==> src/rtl/bcd_7seg_scanner.sv <==
// Time-multiplexed 3-digit common-anode seven-segment scanner with per-frame BCD snapshot
// and optional leading-zero blanking; the fourth anode is never driven.
module bcd_7seg_scanner #(
    parameter int unsigned REFRESH_DIV = 100000,
    parameter bit          BLANK_LZ    = 1'b1
) (
    input  logic        CLK,
    input  logic        RST,
    input  logic [11:0] BCD,
    output logic [3:0]  AN,
    output logic [6:0]  SEG,
    output logic        FRAME
);

    localparam int unsigned CNT_W = (REFRESH_DIV > 1) ? $clog2(REFRESH_DIV) : 1;
    localparam logic [CNT_W-1:0] CNT_MAX = CNT_W'(REFRESH_DIV - 1);

    typedef enum logic [1:0] {
        DIG_UNITS    = 2'd0,
        DIG_TENS     = 2'd1,
        DIG_HUNDREDS = 2'd2
    } dig_e;

    logic [CNT_W-1:0] cnt_q, cnt_d;
    dig_e             dig_q, dig_d;
    logic [11:0]      snap_q, snap_d;
    logic [3:0]       an_q, an_d;
    logic [6:0]       seg_q, seg_d;
    logic             frame_q, frame_d;

    logic             tick_c;
    logic             capture_c;
    logic             blank_c;
    logic [3:0]       nib_c;

    // Active-low gfedcba decode; non-BCD nibbles render as a dash.
    function automatic logic [6:0] decode7(input logic [3:0] nib);
        logic [6:0] s;
        case (nib)
            4'd0:    s = 7'b1000000;
            4'd1:    s = 7'b1111001;
            4'd2:    s = 7'b0100100;
            4'd3:    s = 7'b0110000;
            4'd4:    s = 7'b0011001;
            4'd5:    s = 7'b0010010;
            4'd6:    s = 7'b0000010;
            4'd7:    s = 7'b1111000;
            4'd8:    s = 7'b0000000;
            4'd9:    s = 7'b0010000;
            default: s = 7'b0111111;
        endcase
        return s;
    endfunction

    always_ff @(posedge CLK) begin
        if (RST) begin
            cnt_q   <= '0;
            dig_q   <= DIG_UNITS;
            snap_q  <= '0;
            an_q    <= 4'b1111;
            seg_q   <= 7'b1111111;
            frame_q <= 1'b0;
        end else begin
            cnt_q   <= cnt_d;
            dig_q   <= dig_d;
            snap_q  <= snap_d;
            an_q    <= an_d;
            seg_q   <= seg_d;
            frame_q <= frame_d;
        end
    end

    always_comb begin
        cnt_d     = cnt_q + CNT_W'(1);
        dig_d     = dig_q;
        snap_d    = snap_q;
        an_d      = 4'b1111;
        seg_d     = 7'b1111111;
        tick_c    = (cnt_q == CNT_MAX);
        capture_c = 1'b0;
        blank_c   = 1'b0;
        nib_c     = snap_q[3:0];

        if (tick_c) begin
            cnt_d = '0;
            case (dig_q)
                DIG_UNITS: dig_d = DIG_TENS;
                DIG_TENS:  dig_d = DIG_HUNDREDS;
                default:   dig_d = DIG_UNITS;
            endcase
        end

        // Snapshot only at the end of the hundreds slot so a frame never mixes two values.
        capture_c = tick_c && (dig_q == DIG_HUNDREDS);
        if (capture_c) begin
            snap_d = BCD;
        end

        case (dig_q)
            DIG_TENS: begin
                nib_c   = snap_q[7:4];
                blank_c = BLANK_LZ && (snap_q[11:8] == 4'd0) && (snap_q[7:4] == 4'd0);
                an_d    = 4'b1101;
            end
            DIG_HUNDREDS: begin
                nib_c   = snap_q[11:8];
                blank_c = BLANK_LZ && (snap_q[11:8] == 4'd0);
                an_d    = 4'b1011;
            end
            default: begin
                nib_c   = snap_q[3:0];
                blank_c = 1'b0;
                an_d    = 4'b1110;
            end
        endcase

        if (blank_c) begin
            an_d  = 4'b1111;
            seg_d = 7'b1111111;
        end else begin
            seg_d = decode7(nib_c);
        end

        frame_d = capture_c;
    end

    assign AN    = an_q;
    assign SEG   = seg_q;
    assign FRAME = frame_q;

endmodule
==> config.mk <==
export PLATFORM = ihp-sg13g2
export DESIGN_NAME = bcd_7seg_scanner
export DESIGN_NICKNAME = d
export VERILOG_FILES = /design/src/rtl/bcd_7seg_scanner.sv
export SDC_FILE = /design/constraint.sdc
export NUM_CORES = 1
export LEC_CHECK = 0
export BUFFER_PORTS_ARGS = -buffer_cell sg13g2_buf_2
export CORE_ASPECT_RATIO = 1.75
export CORE_UTILIZATION = 45
export DETAILED_ROUTE_END_ITERATION = 8
export HOLD_SLACK_MARGIN = 0.03
export PLACE_DENSITY = 0.8
export SYNTH_ARGS = -nofsm -noshare
export SYNTH_HDL_FRONTEND = slang
export SYNTH_SLANG_ARGS = --single-unit
==> constraint.sdc <==
create_clock -name CLK -period 1.2 [get_ports CLK]
set_input_delay 0.12 -clock CLK [delete_from_list [all_inputs] [get_ports CLK]]
set_output_delay 0.12 -clock CLK [all_outputs]
set_load 0.01 [all_outputs]
==> results of run 1 <==
==> metal layers <==
metal   vias to the layer above  wire, µm  track usage (%)
Metal1                      912         -                -
Metal2                      652      3470             14.2
Metal3                       14      2050             6.73
Metal4                        0        66                0
Metal5                        -         0                0
==> registers in the layout, summed over array words and instances, names as in the netlist <==
| name | cells |
|---|---|
| dig_q | 2 |
| AN | 3 |
| snap_q | 12 |
| FRAME | 1 |
| cnt_q | 17 |
| SEG | 7 |
==> worst max-delay path by stage <==
| stage | endpoint | cells past startpoint | startpoint |
|---|---|---|---|
| finish | snap_q[6] | 7 | cnt_q[7] |
| global route | snap_q[6] | 7 | cnt_q[7] |
| CTS | snap_q[2] | 7 | cnt_q[3] |
| detailed placement | snap_q[4] | 7 | cnt_q[3] |
| global placement | snap_q[2] | 7 | cnt_q[3] |
| floorplan | snap_q[0] | 6 | cnt_q[2] |
==> cell type report <==
class	instances	area (µm²)	share of cell area, %
tie cells	43	312	6.44
clock buffers	9	131	2.69
repair buffers	59	552	11.4
inverters	4	21.8	0.449
multi-input cells	157	1730	35.7
clock inverters	6	32.7	0.674
flip-flops and latches	42	2070	42.7
==> kinds of logic (layout without fill, tap and decap cells) <==
| family | count (synthesis) | after routing | synth area share [%] |
|---|---|---|---|
| AO/OA/AOI/OAI | 27 | 27 | 7.47 |
| flip-flops | 42 | 42 | 52.3 |
| buffers and inverters | 17 | 78 | 4.38 |
| multiplexers | 13 | 13 | 5.99 |
| XOR/XNOR | 16 | 16 | 5.90 |
| AND/OR/NAND/NOR | 101 | 101 | 23.8 |
| other | 1 | 43 | 0.184 |
==> cells in the mapped netlist (5+ instances only) <==
library cell,n
nor2_1,28
nand2b_1,20
a21oi_2,9
o21ai_1,10
buf_1,6
nand2_2,13
a21oi_1,8
nand3_1,5
xnor2_1,5
dfrbpq_1,42
nor3_1,5
and2_1,5
nor2b_1,5
xor2_1,11
mux2_1,13
nand4_1,7
==> metrics by stage <==
stage | TNS, ps | std cells | cell area, µm² | total power [W] | setup WS (ps)
floorplan | 0 | 259 | 4240 | 0.00196 | 10.4
global placement | 0 | 294 | 4550 | 0.00199 | 51.4
detailed placement | 0 | 294 | 4550 | 0.00199 | 30.4
CTS | 0 | 309 | 4720 | 0.00259 | 6.20
global route | -187 | 320 | 4850 | 0.00266 | -25.6
finish | 0 | 320 | 4850 | 0.00257 | 46.8
==> worst max-delay path: cells and delay by family (launching register included) <==
kind	cells	cell delay, ps
AOI/OAI and AO/OA	1	50
buffers and inverters	2	210
DFF	1	200
and+or+nand+nor	4	570
==> report_power, final <==
group	total, W	internal [W]	switching, W
clock	0.000600	0.000290	0.000310
sequential	0.00189	0.00189	0.00000508
combinational	0.0000781	0.0000293	0.0000488
==> timing repair <==
action | 4_1_cts | 5_1_grt
endpoints found under the setup margin | 0 | 22
setup buffers | 0 | 11
resized for setup | 0 | 16
hold buffers | 0 | 0
==> cells in the final DEF (no fill, tap or decap), types with 6 or more instances in the layout <==
cell / netlist / routed
dfrbpq_2: 0 / 6
nand2_2: 13 / 14
inv_1: 4 / 10
a21oi_1: 8 / 7
mux2_1: 13 / 11
nand4_1: 7 / 7
buf_4: 0 / 10
buf_1: 6 / 26
tiehi: 1 / 43
nor2_1: 28 / 26
buf_2: 4 / 28
o21ai_1: 10 / 10
a21oi_2: 9 / 10
dfrbpq_1: 42 / 36
xor2_1: 11 / 11
nand2b_1: 20 / 20
==> key figures, run 1 <==
Clock network
  – Clock latency at the later pin of the worst-skew pair: 230 ps
  – Clk sinks: 42
  – H-tree depth: 3
  – Clk buf depth: 2
  – CTS Root Buffer Type: buf_4
  – CTS tree: built
  – Clock slew at the register clock pins of the worst setup and hold paths: 50 ps
  – Cts bufs inserted: 9

Cells and area
  – Area delta synth->final: 23.1%
  – # fillers: 457
  – Ant. Diodes: 0
  – Layout cell share with drive strength beyond 1: 25.0%
  – Nets@finish: 330
  – Fin util: 57.2%

Yosys
  – Yosys top cell area share: 52.3%
  – Library cells used by synthesis: 28
  – Cells after synthesis: 217
  – Syn Std Cell Area: 3940 µm²
  – Leading cell types by total area after synthesis: dfrbpq_1 (52%), mux2_1 (6.0%), nor2_1 (5.2%)
  – Synth warn: 1
  – Mean post-synth cell area: 18.1 µm²
  – FF+latch count, synth: 42
  – Cell taking the most area after synthesis: dfrbpq_1
  – Seq/Total Area, Yosys: 52.3%
  – Synth Flop Type: dfrbpq_1

Global route
  – Vias in the first global route: 1583
  – Pin count of the biggest net entering global routing: 9
  – GRT Total Usage: 5.05%
  – First-pass GRT wire length: 9340 µm
  – Initial antenna violation count: 0
  – Grt ovf: 0

Floorplan
  – Core Area: 8480 µm²
  – Die area: 16800 µm²
  – Die H: 159 µm
  – Initial Util: 46.4%
  – I/O pin count: 26
  – Rows: 32
  – N_taps: 0
  – Die width: 106 µm

Critical path
  – Ordered cell list for the critical path: nor2b_2 -> nand4_1 -> nor4_2 -> buf_8 -> buf_8 -> nand2b_1 -> a21oi_2
  – CP Capture Type: register
  – Reg2reg start: cnt_q[7]
  – Reg2Reg Setup Slack: 50 ps
  – Slowest cell on the critical path: dfrbpq_2
  – Crit-path max FO: 8
  – Req. time, crit path: 1310 ps
  – R2R Path End: snap_q[6]
  – Crit path top cell by count: buf_8
  – R2R cell count: 7
  – Critical Path AT: 1260 ps
  – CP peak stage delay: 200 ps
  – Critical path type: register to register
  – Startpoint types: register

Timing
  – Worst slew pin tran: 315 ps
  – Max-fanout violation count: 0
  – Final Skew: 7.33 ps
  – Tmin final: 1150 ps
  – Final Cycle Share: 96.1%
  – Final hold violations: 0
  – Worst relative slew slack: 87.4%
  – Min Hold Slack: 56.6 ps
  – Fmax achieved: 867 MHz
  – Max-slew violations: 0
  – Final setup violation count: 0

Placement
  – Port buffer count: 24
  – Routability cong.: 0.486
  – Dpl hpwl: 4250 µm

Detailed routing
  – DRT iter0 DRCs: 71
  – Via count: 1578
  – Post-Route WL: 5580 µm
  – Drt wl/cell: 17.4 µm
  – Vias per cell: 4.93
  – DRT Pass-1 Iters: 4
  – Drc violations: 0
  – Detail Route Antenna Nets: 0

Run status
  – Status: finished clean

Job
  – Max-cap violations: 0

Worst hold path
  – Hold Path Class: input port to register
  – Hold endpoint: snap_q[8]
  – WHS Path Cells: 3
  – Min-delay src: BCD[8]

Power
  – PD cells: 530 nW/µm²
  – Leak pwr: 250 nW
  – VDD IR max: 6480 µV
No activity file was read; power rests on OpenSTA's default activity.
==> run 2: changes to the inputs <==
--- a/config.mk
+++ b/config.mk
@@ -5,12 +5,12 @@
 export SDC_FILE = /design/constraint.sdc
 export NUM_CORES = 1
 export LEC_CHECK = 0
-export BUFFER_PORTS_ARGS = -buffer_cell sg13g2_buf_2
 export CORE_ASPECT_RATIO = 1.75
 export CORE_UTILIZATION = 45
 export DETAILED_ROUTE_END_ITERATION = 8
+export DONT_BUFFER_PORTS = 1
 export HOLD_SLACK_MARGIN = 0.03
-export PLACE_DENSITY = 0.8
+export PLACE_DENSITY = 0.76
 export SYNTH_ARGS = -nofsm -noshare
 export SYNTH_HDL_FRONTEND = slang
 export SYNTH_SLANG_ARGS = --single-unit
==> run 2 against run 1 <==
The flow now finishes with violations (hold timing). Clock power is 0.7% higher. Sequential share of layout area increased by 1.7 points. Hold slack lost 120 ps. Non-clock buffer count fell by 21. Clock skew increased by 0.66 ps. Maximum frequency increased by 1.3%. Total power decreased by 0.94%. Setup slack better by 14 ps. Via count is 1.3% lower. Combinational power down 39%. Largest power group unchanged. Highest routed layer unchanged.
==> key figures, run 2 (synthesis results as in run 1) <==
Run status
  – Status: complete, but fails checks
  – Failing checks: hold timing

Floorplan
  – Die H: 159 µm
  – N_taps: 0
  – Initial Util: 46.4%
  – Rows: 32
  – Die width: 106 µm
  – Core Area: 8480 µm²
  – Die area: 16800 µm²
  – I/O pin count: 26

Cells and area
  – Max reg flops: 17
  – Register Area: 2070 µm²
  – Area delta synth->final: 18.3%
  – Commonest non-fill, non-tap cell in the layout: tiehi
  – Final Instance Area: 4660 µm²
  – Non-Filler Instances: 299
  – Nets@finish: 309
  – Multi-input gate area: 1720 µm²
  – Most frequent cells in the layout: tiehi (43), dfrbpq_1 (37), nor2_1 (27)
  – Layout cell share with drive strength beyond 1: 18.1%
  – Most flops, register: cnt_q
  – Ant. Diodes: 0
  – # fillers: 486

Timing
  – Worst slew pin tran: 315 ps
  – RSZ-0062 raised after global routing: true
  – Final Skew: 7.99 ps
  – Max-slew violations: 0
  – Final Cycle Share: 94.9%
  – Tmin final: 1140 ps
  – Fmax achieved: 878 MHz
  – Final setup violation count: 0
  – Final worst slack: 61.2 ps
  – Min Hold Slack: -63.4 ps
  – Final hold violations: 16
  – Max-fanout violation count: 0
  – Worst relative slew slack: 87.4%

Global route
  – Grt ovf: 0
  – Vias in the first global route: 1565
  – First-pass GRT wire length: 9500 µm
  – GRT Total Usage: 5.19%
  – Initial antenna violation count: 0
  – Pin count of the biggest net entering global routing: 21

Clock network
  – Clk sinks: 42
  – Hold_buf cts: 2
  – CTS tree: built
  – Cts bufs inserted: 9
  – Clock slew at the register clock pins of the worst setup and hold paths: 50 ps
  – H-tree depth: 3
  – Clk buf depth: 2
  – Clock latency at the later pin of the worst-skew pair: 230 ps
  – CTS Root Buffer Type: buf_4

Critical path
  – Critical Path AT: 1250 ps
  – CP peak stage delay: 200 ps
  – Largest delay contributor family on the critical path: simple AND/OR/NAND/NOR gates
  – Ordered cell list for the critical path: and2_1 -> nand4_1 -> nor4_2 -> buf_8 -> buf_1 -> nand2b_1 -> a21oi_2
  – Slowest cell on the critical path: dfrbpq_2
  – Critical path type: register to register
  – Crit-path max FO: 6
  – Cell depth of the worst setup path: 7
  – Startpoint types: register
  – Req. time, crit path: 1310 ps
  – Bufs and invs on worst path: 2
  – R2R cell count: 7
  – CP Capture Type: register

Job
  – Max-cap violations: 0

Power
  – Leak pwr: 255 nW
  – Sw Share: 13.9%
  – Switch Pwr: 0.000354 W
  – Share of total power in combinational logic: 1.9%
  – VDD IR max: 3600 µV
  – PD cells: 547 nW/µm²
  – Clock share of power: 23.7%
  – Pint: 0.00219 W
  – Sequential share of power: 74.4%
  – Total Power: 0.00255 W

Detailed routing
  – Drt wl/cell: 19.3 µm
  – Drc violations: 0
  – DRT Metal2 WL: 3490 µm
  – DRT Pass-1 Iters: 4
  – Via count: 1558
  – Detail Route Antenna Nets: 0
  – DRT iter0 DRCs: 77
  – Metal4 wire length: 143 µm
  – Post-Route WL: 5780 µm
  – Vias per cell: 5.21
  – DR WL Metal3: 2140 µm

Worst hold path
  – Hold Path Class: input port to register
  – WHS Path Cells: 1

Placement
  – Dpl hpwl: 4370 µm
  – Routability cong.: 0.473
  – Dpl cell area: 4360 µm²
  – Port buffer count: 0
  – Worst slack, placed: -12.1 ps
  – Dpl cells: 274
run 2: cell types whose count changed in the layout (fill, tap and decap cells not counted), sizes merged:
cell	delta
dlygate4sd3	+2
buf	-23
run 2: timing repair:
item / 4_1_cts / 5_1_grt
pin swaps: 0 / 6
setup endpoints to repair: 1 / 19
endpoints found under the hold margin: 18 / 16
setup buffers: 0 / 8
gates resized for setup: 1 / 13
run 2: final timing paths:
check / from / endpoint / slack [ps]
max reg2reg: cnt_q[15] / snap_q[9] / 60
max: cnt_q[15] / snap_q[9] / 60
min reg2reg: snap_q[0] / snap_q[0] / 320
min: RST / snap_q[1] / -60
run 2: metal layers:
| layer | vias to the layer above | track usage [%] | share of wire, % |
|---|---|---|---|
| Metal1 | 871 | - | - |
| Metal2 | 663 | 14.6 | 60 |
| Metal3 | 24 | 6.91 | 37 |
| Metal4 | 0 | 0 | 2.5 |
| Metal5 | - | 0 | 0 |
run 2: power by group through the flow:
| stage | sequential (W) | combinational [W] | clock [W] |
|---|---|---|---|
| after CTS | 0.00189 | 0.0000457 | 0.000626 |
| after floorplan | 0.00192 | 0.0000390 | 0 |
| after global routing | 0.00189 | 0.0000555 | 0.000681 |
| after global placement | 0.00192 | 0.0000427 | 0 |
| final | 0.00190 | 0.0000479 | 0.000604 |
| after detailed placement | 0.00192 | 0.0000433 | 0 |
run 2: worst register-to-register path, stage delays in order (launching register included):
cell and delay [ps]:
dfrbpq_2 200, and2_1 90, nand4_1 180, nor4_2 190, buf_8 120, buf_1 100, nand2b_1 90, a21oi_2 50
run 2: cell type report:
class                           count  area share [%]
Timing Repair Buffer               38            7.98
Clock buffer                        9            2.80
Clock inverter                      6           0.701
Multi-Input combinational cell    157            37.0
Sequential cell                    42            44.4
Tie cell                           43            6.70
Inverter                            4           0.467
run 2: metrics by stage:
stage	utilization [%]	setup TNS, ps
floorplan	-	0
global placement	51.4	0
detailed placement	51.4	-12.1
CTS	53.7	0
global route	55.0	-92.7
finish	55.0	0
==> run 3: changes to the inputs <==
--- a/config.mk
+++ b/config.mk
@@ -10,7 +10,7 @@
 export DETAILED_ROUTE_END_ITERATION = 8
 export DONT_BUFFER_PORTS = 1
 export HOLD_SLACK_MARGIN = 0.03
-export PLACE_DENSITY = 0.76
+export PLACE_DENSITY = 0.74
 export SYNTH_ARGS = -nofsm -noshare
 export SYNTH_HDL_FRONTEND = slang
 export SYNTH_SLANG_ARGS = --single-unit
==> constraint.sdc (replaced) <==
create_clock -name CLK -period 1.3 [get_ports CLK]
set_input_delay 0.13 -clock CLK [delete_from_list [all_inputs] [get_ports CLK]]
set_output_delay 0.13 -clock CLK [all_outputs]
set_load 0.01 [all_outputs]
==> run 3 against run 2 <==
Cell area decreased by 0.12%. Sequential share of layout area decreased by 0.10 points. Final cell count decreased by 2.0%. The run now ends clean. Sequential power decreased by 8%. First-iteration DRC count unchanged. Total power decreased by 7.0%. Clock skew decreased by 4.5 ps. Largest cell class unchanged. Hold slack improved by 170 ps. Non-clock buffer count decreased by 6.
==> key figures, run 3 (synthesis results as in run 1) <==
Placement
  – Dpl cells: 263
  – Dpl cell area: 4260 µm²
  – Port buffer count: 0
  – Routability cong.: 0.481
  – Worst slack, placed: 77.7 ps
  – Dpl hpwl: 4040 µm

Run status
  – Status: finished clean

Cells and area
  – Non-Filler Instances: 293
  – Layout cell share with drive strength beyond 1: 13.7%
  – Most frequent cells in the layout: tiehi (43), dfrbpq_1 (41), nor2_1 (28)
  – Area delta synth->final: 18.2%
  – Final Instance Area: 4650 µm²
  – # fillers: 468
  – Nets@finish: 303
  – Commonest non-fill, non-tap cell in the layout: tiehi
  – Ant. Diodes: 0
  – Max reg flops: 17
  – Most flops, register: cnt_q

Detailed routing
  – DRT Pass-1 Iters: 3
  – DR WL Metal3: 2030 µm
  – Via count: 1476
  – Drc violations: 0
  – Vias per cell: 5.04
  – Post-Route WL: 5600 µm
  – DRT iter0 DRCs: 77
  – Metal4 wire length: 40 µm
  – DRT Metal2 WL: 3540 µm
  – Drt wl/cell: 19.1 µm
  – Detail Route Antenna Nets: 0

Critical path
  – CP Capture Type: register
  – R2R Path End: SEG[3]
  – Startpoint types: register
  – Reg2reg start: dig_q[1]
  – Reg2Reg Setup Slack: 80 ps
  – Slowest cell on the critical path: dfrbpq_1
  – Ordered cell list for the critical path: buf_8 -> mux2_1 -> mux2_1 -> buf_1 -> nor3_1 -> o21ai_1 -> nand4_1
  – CP peak stage delay: 240 ps
  – Critical Path AT: 1310 ps
  – Crit-path max FO: 8
  – Critical path type: register to register
  – Crit path top cell by count: mux2_1
  – R2R cell count: 7
  – Req. time, crit path: 1400 ps

Clock network
  – Clock latency at the later pin of the worst-skew pair: 230 ps
  – Cts bufs inserted: 9
  – CTS Root Buffer Type: buf_4
  – Post-CTS Setup Inserts: 0
  – H-tree depth: 3
  – Clk sinks: 42
  – CTS tree: built
  – Clock slew at the register clock pins of the worst setup and hold paths: 40 ps
  – Clk buf depth: 2

Timing
  – Max-fanout violation count: 0
  – Final hold violations: 0
  – Final worst slack: 84.1 ps
  – Final setup violation count: 0
  – Final Skew: 3.51 ps
  – Worst slew pin tran: 308 ps
  – Max-slew violations: 0
  – Worst relative slew slack: 87.7%
  – Final TNS setup: 0 ps
  – Final Cycle Share: 93.5%
  – Tmin final: 1220 ps
  – RSZ-0062 raised after global routing: false
  – Fmax achieved: 822 MHz

Job
  – Max-cap violations: 0

Power
  – VDD IR max: 3000 µV
  – PD cells: 509 nW/µm²
  – Total Power: 0.00237 W
  – Leak pwr: 260 nW

Global route
  – Pin count of the biggest net entering global routing: 19
  – Grt ovf: 0
  – Vias in the first global route: 1523
  – First-pass GRT wire length: 9100 µm
  – Initial antenna violation count: 0
  – GRT Total Usage: 5.08%

Floorplan
  – Rows: 32
  – Initial Util: 46.4%
  – I/O pin count: 26
  – N_taps: 0
  – Die area: 16800 µm²
  – Die width: 106 µm
  – Die H: 159 µm
  – Core Area: 8480 µm²

Worst hold path
  – Hold Path Class: input port to register
  – Hold endpoint: cnt_q[13]
  – Min-delay src: RST
  – WHS Path Cells: 2
-- run 3: cell types whose count changed in the layout (fill, tap and decap cells not counted), moves of 2 or more --
cell	previous run	this run
buf_2	4	2
buf_1	26	14
dlygate4sd3_1	2	13
dfrbpq_2	5	1
nor3_2	2	0
mux2_2	3	0
dfrbpq_1	37	41
mux2_1	10	13
buf_4	12	10
nor3_1	3	5
-- run 3: timing repair --
item,4_1_cts,5_1_grt
endpoints found under the setup margin,0,13
hold endpoints to repair,18,0
resized for setup,0,3
hold buffers,13,0
-- run 3: how the worst max path moves through the flow --
stage / startpoint / end / slack, ps / cells after the start
floorplan: cnt_q[2] / snap_q[0] / 110 / 6
global placement: cnt_q[1] / snap_q[11] / 80 / 7
detailed placement: cnt_q[1] / snap_q[9] / 80 / 7
CTS: cnt_q[1] / snap_q[9] / 30 / 7
global route: dig_q[1] / SEG[3] / 1 / 7
finish: dig_q[1] / SEG[3] / 80 / 7
-- run 3: worst max-delay path: cells and delay by family (launching register included) --
kind | cells | cell delay (ps)
AO/OA/AOI/OAI | 1 | 80
flip-flops | 1 | 240
AND/OR/NAND/NOR | 2 | 170
multiplexers | 2 | 350
buffers and inverters | 2 | 260
-- run 3: power by group --
| group | internal, W | switching [W] |
|---|---|---|
| Combinational | 0.0000315 | 0.0000389 |
| Sequential | 0.00174 | 0.00000934 |
| Clock | 0.000268 | 0.000279 |
| Total | 0.00204 | 0.000328 |
-- run 3: per-stage QoR --
stage	hold WS [ps]	utilization (%)
floorplan	233	-
global placement	193	50.2
detailed placement	193	50.2
CTS	89.3	54.6
global route	88.9	54.9
finish	107	54.9
-- run 3: final cells by class --
| type | instances | area [µm²] | share of cell area, % |
|---|---|---|---|
| Sequential cell | 42 | 2060 | 44.2 |
| Multi-Input combinational cell | 157 | 1700 | 36.6 |
| Timing Repair Buffer | 32 | 394 | 8.46 |
| Tie cell | 43 | 312 | 6.71 |
| Clock buffer | 9 | 131 | 2.81 |
| Clock inverter | 6 | 32.7 | 0.702 |
| Inverter | 4 | 21.8 | 0.468 |
-- run 3: routing by layer --
layer	vias up	track usage [%]	share of wire, %
Metal1	862	-	-
Metal2	606	14.2	63
Metal4	0	0.0552	0.71
Metal5	-	0	0
Metal3	8	6.82	36
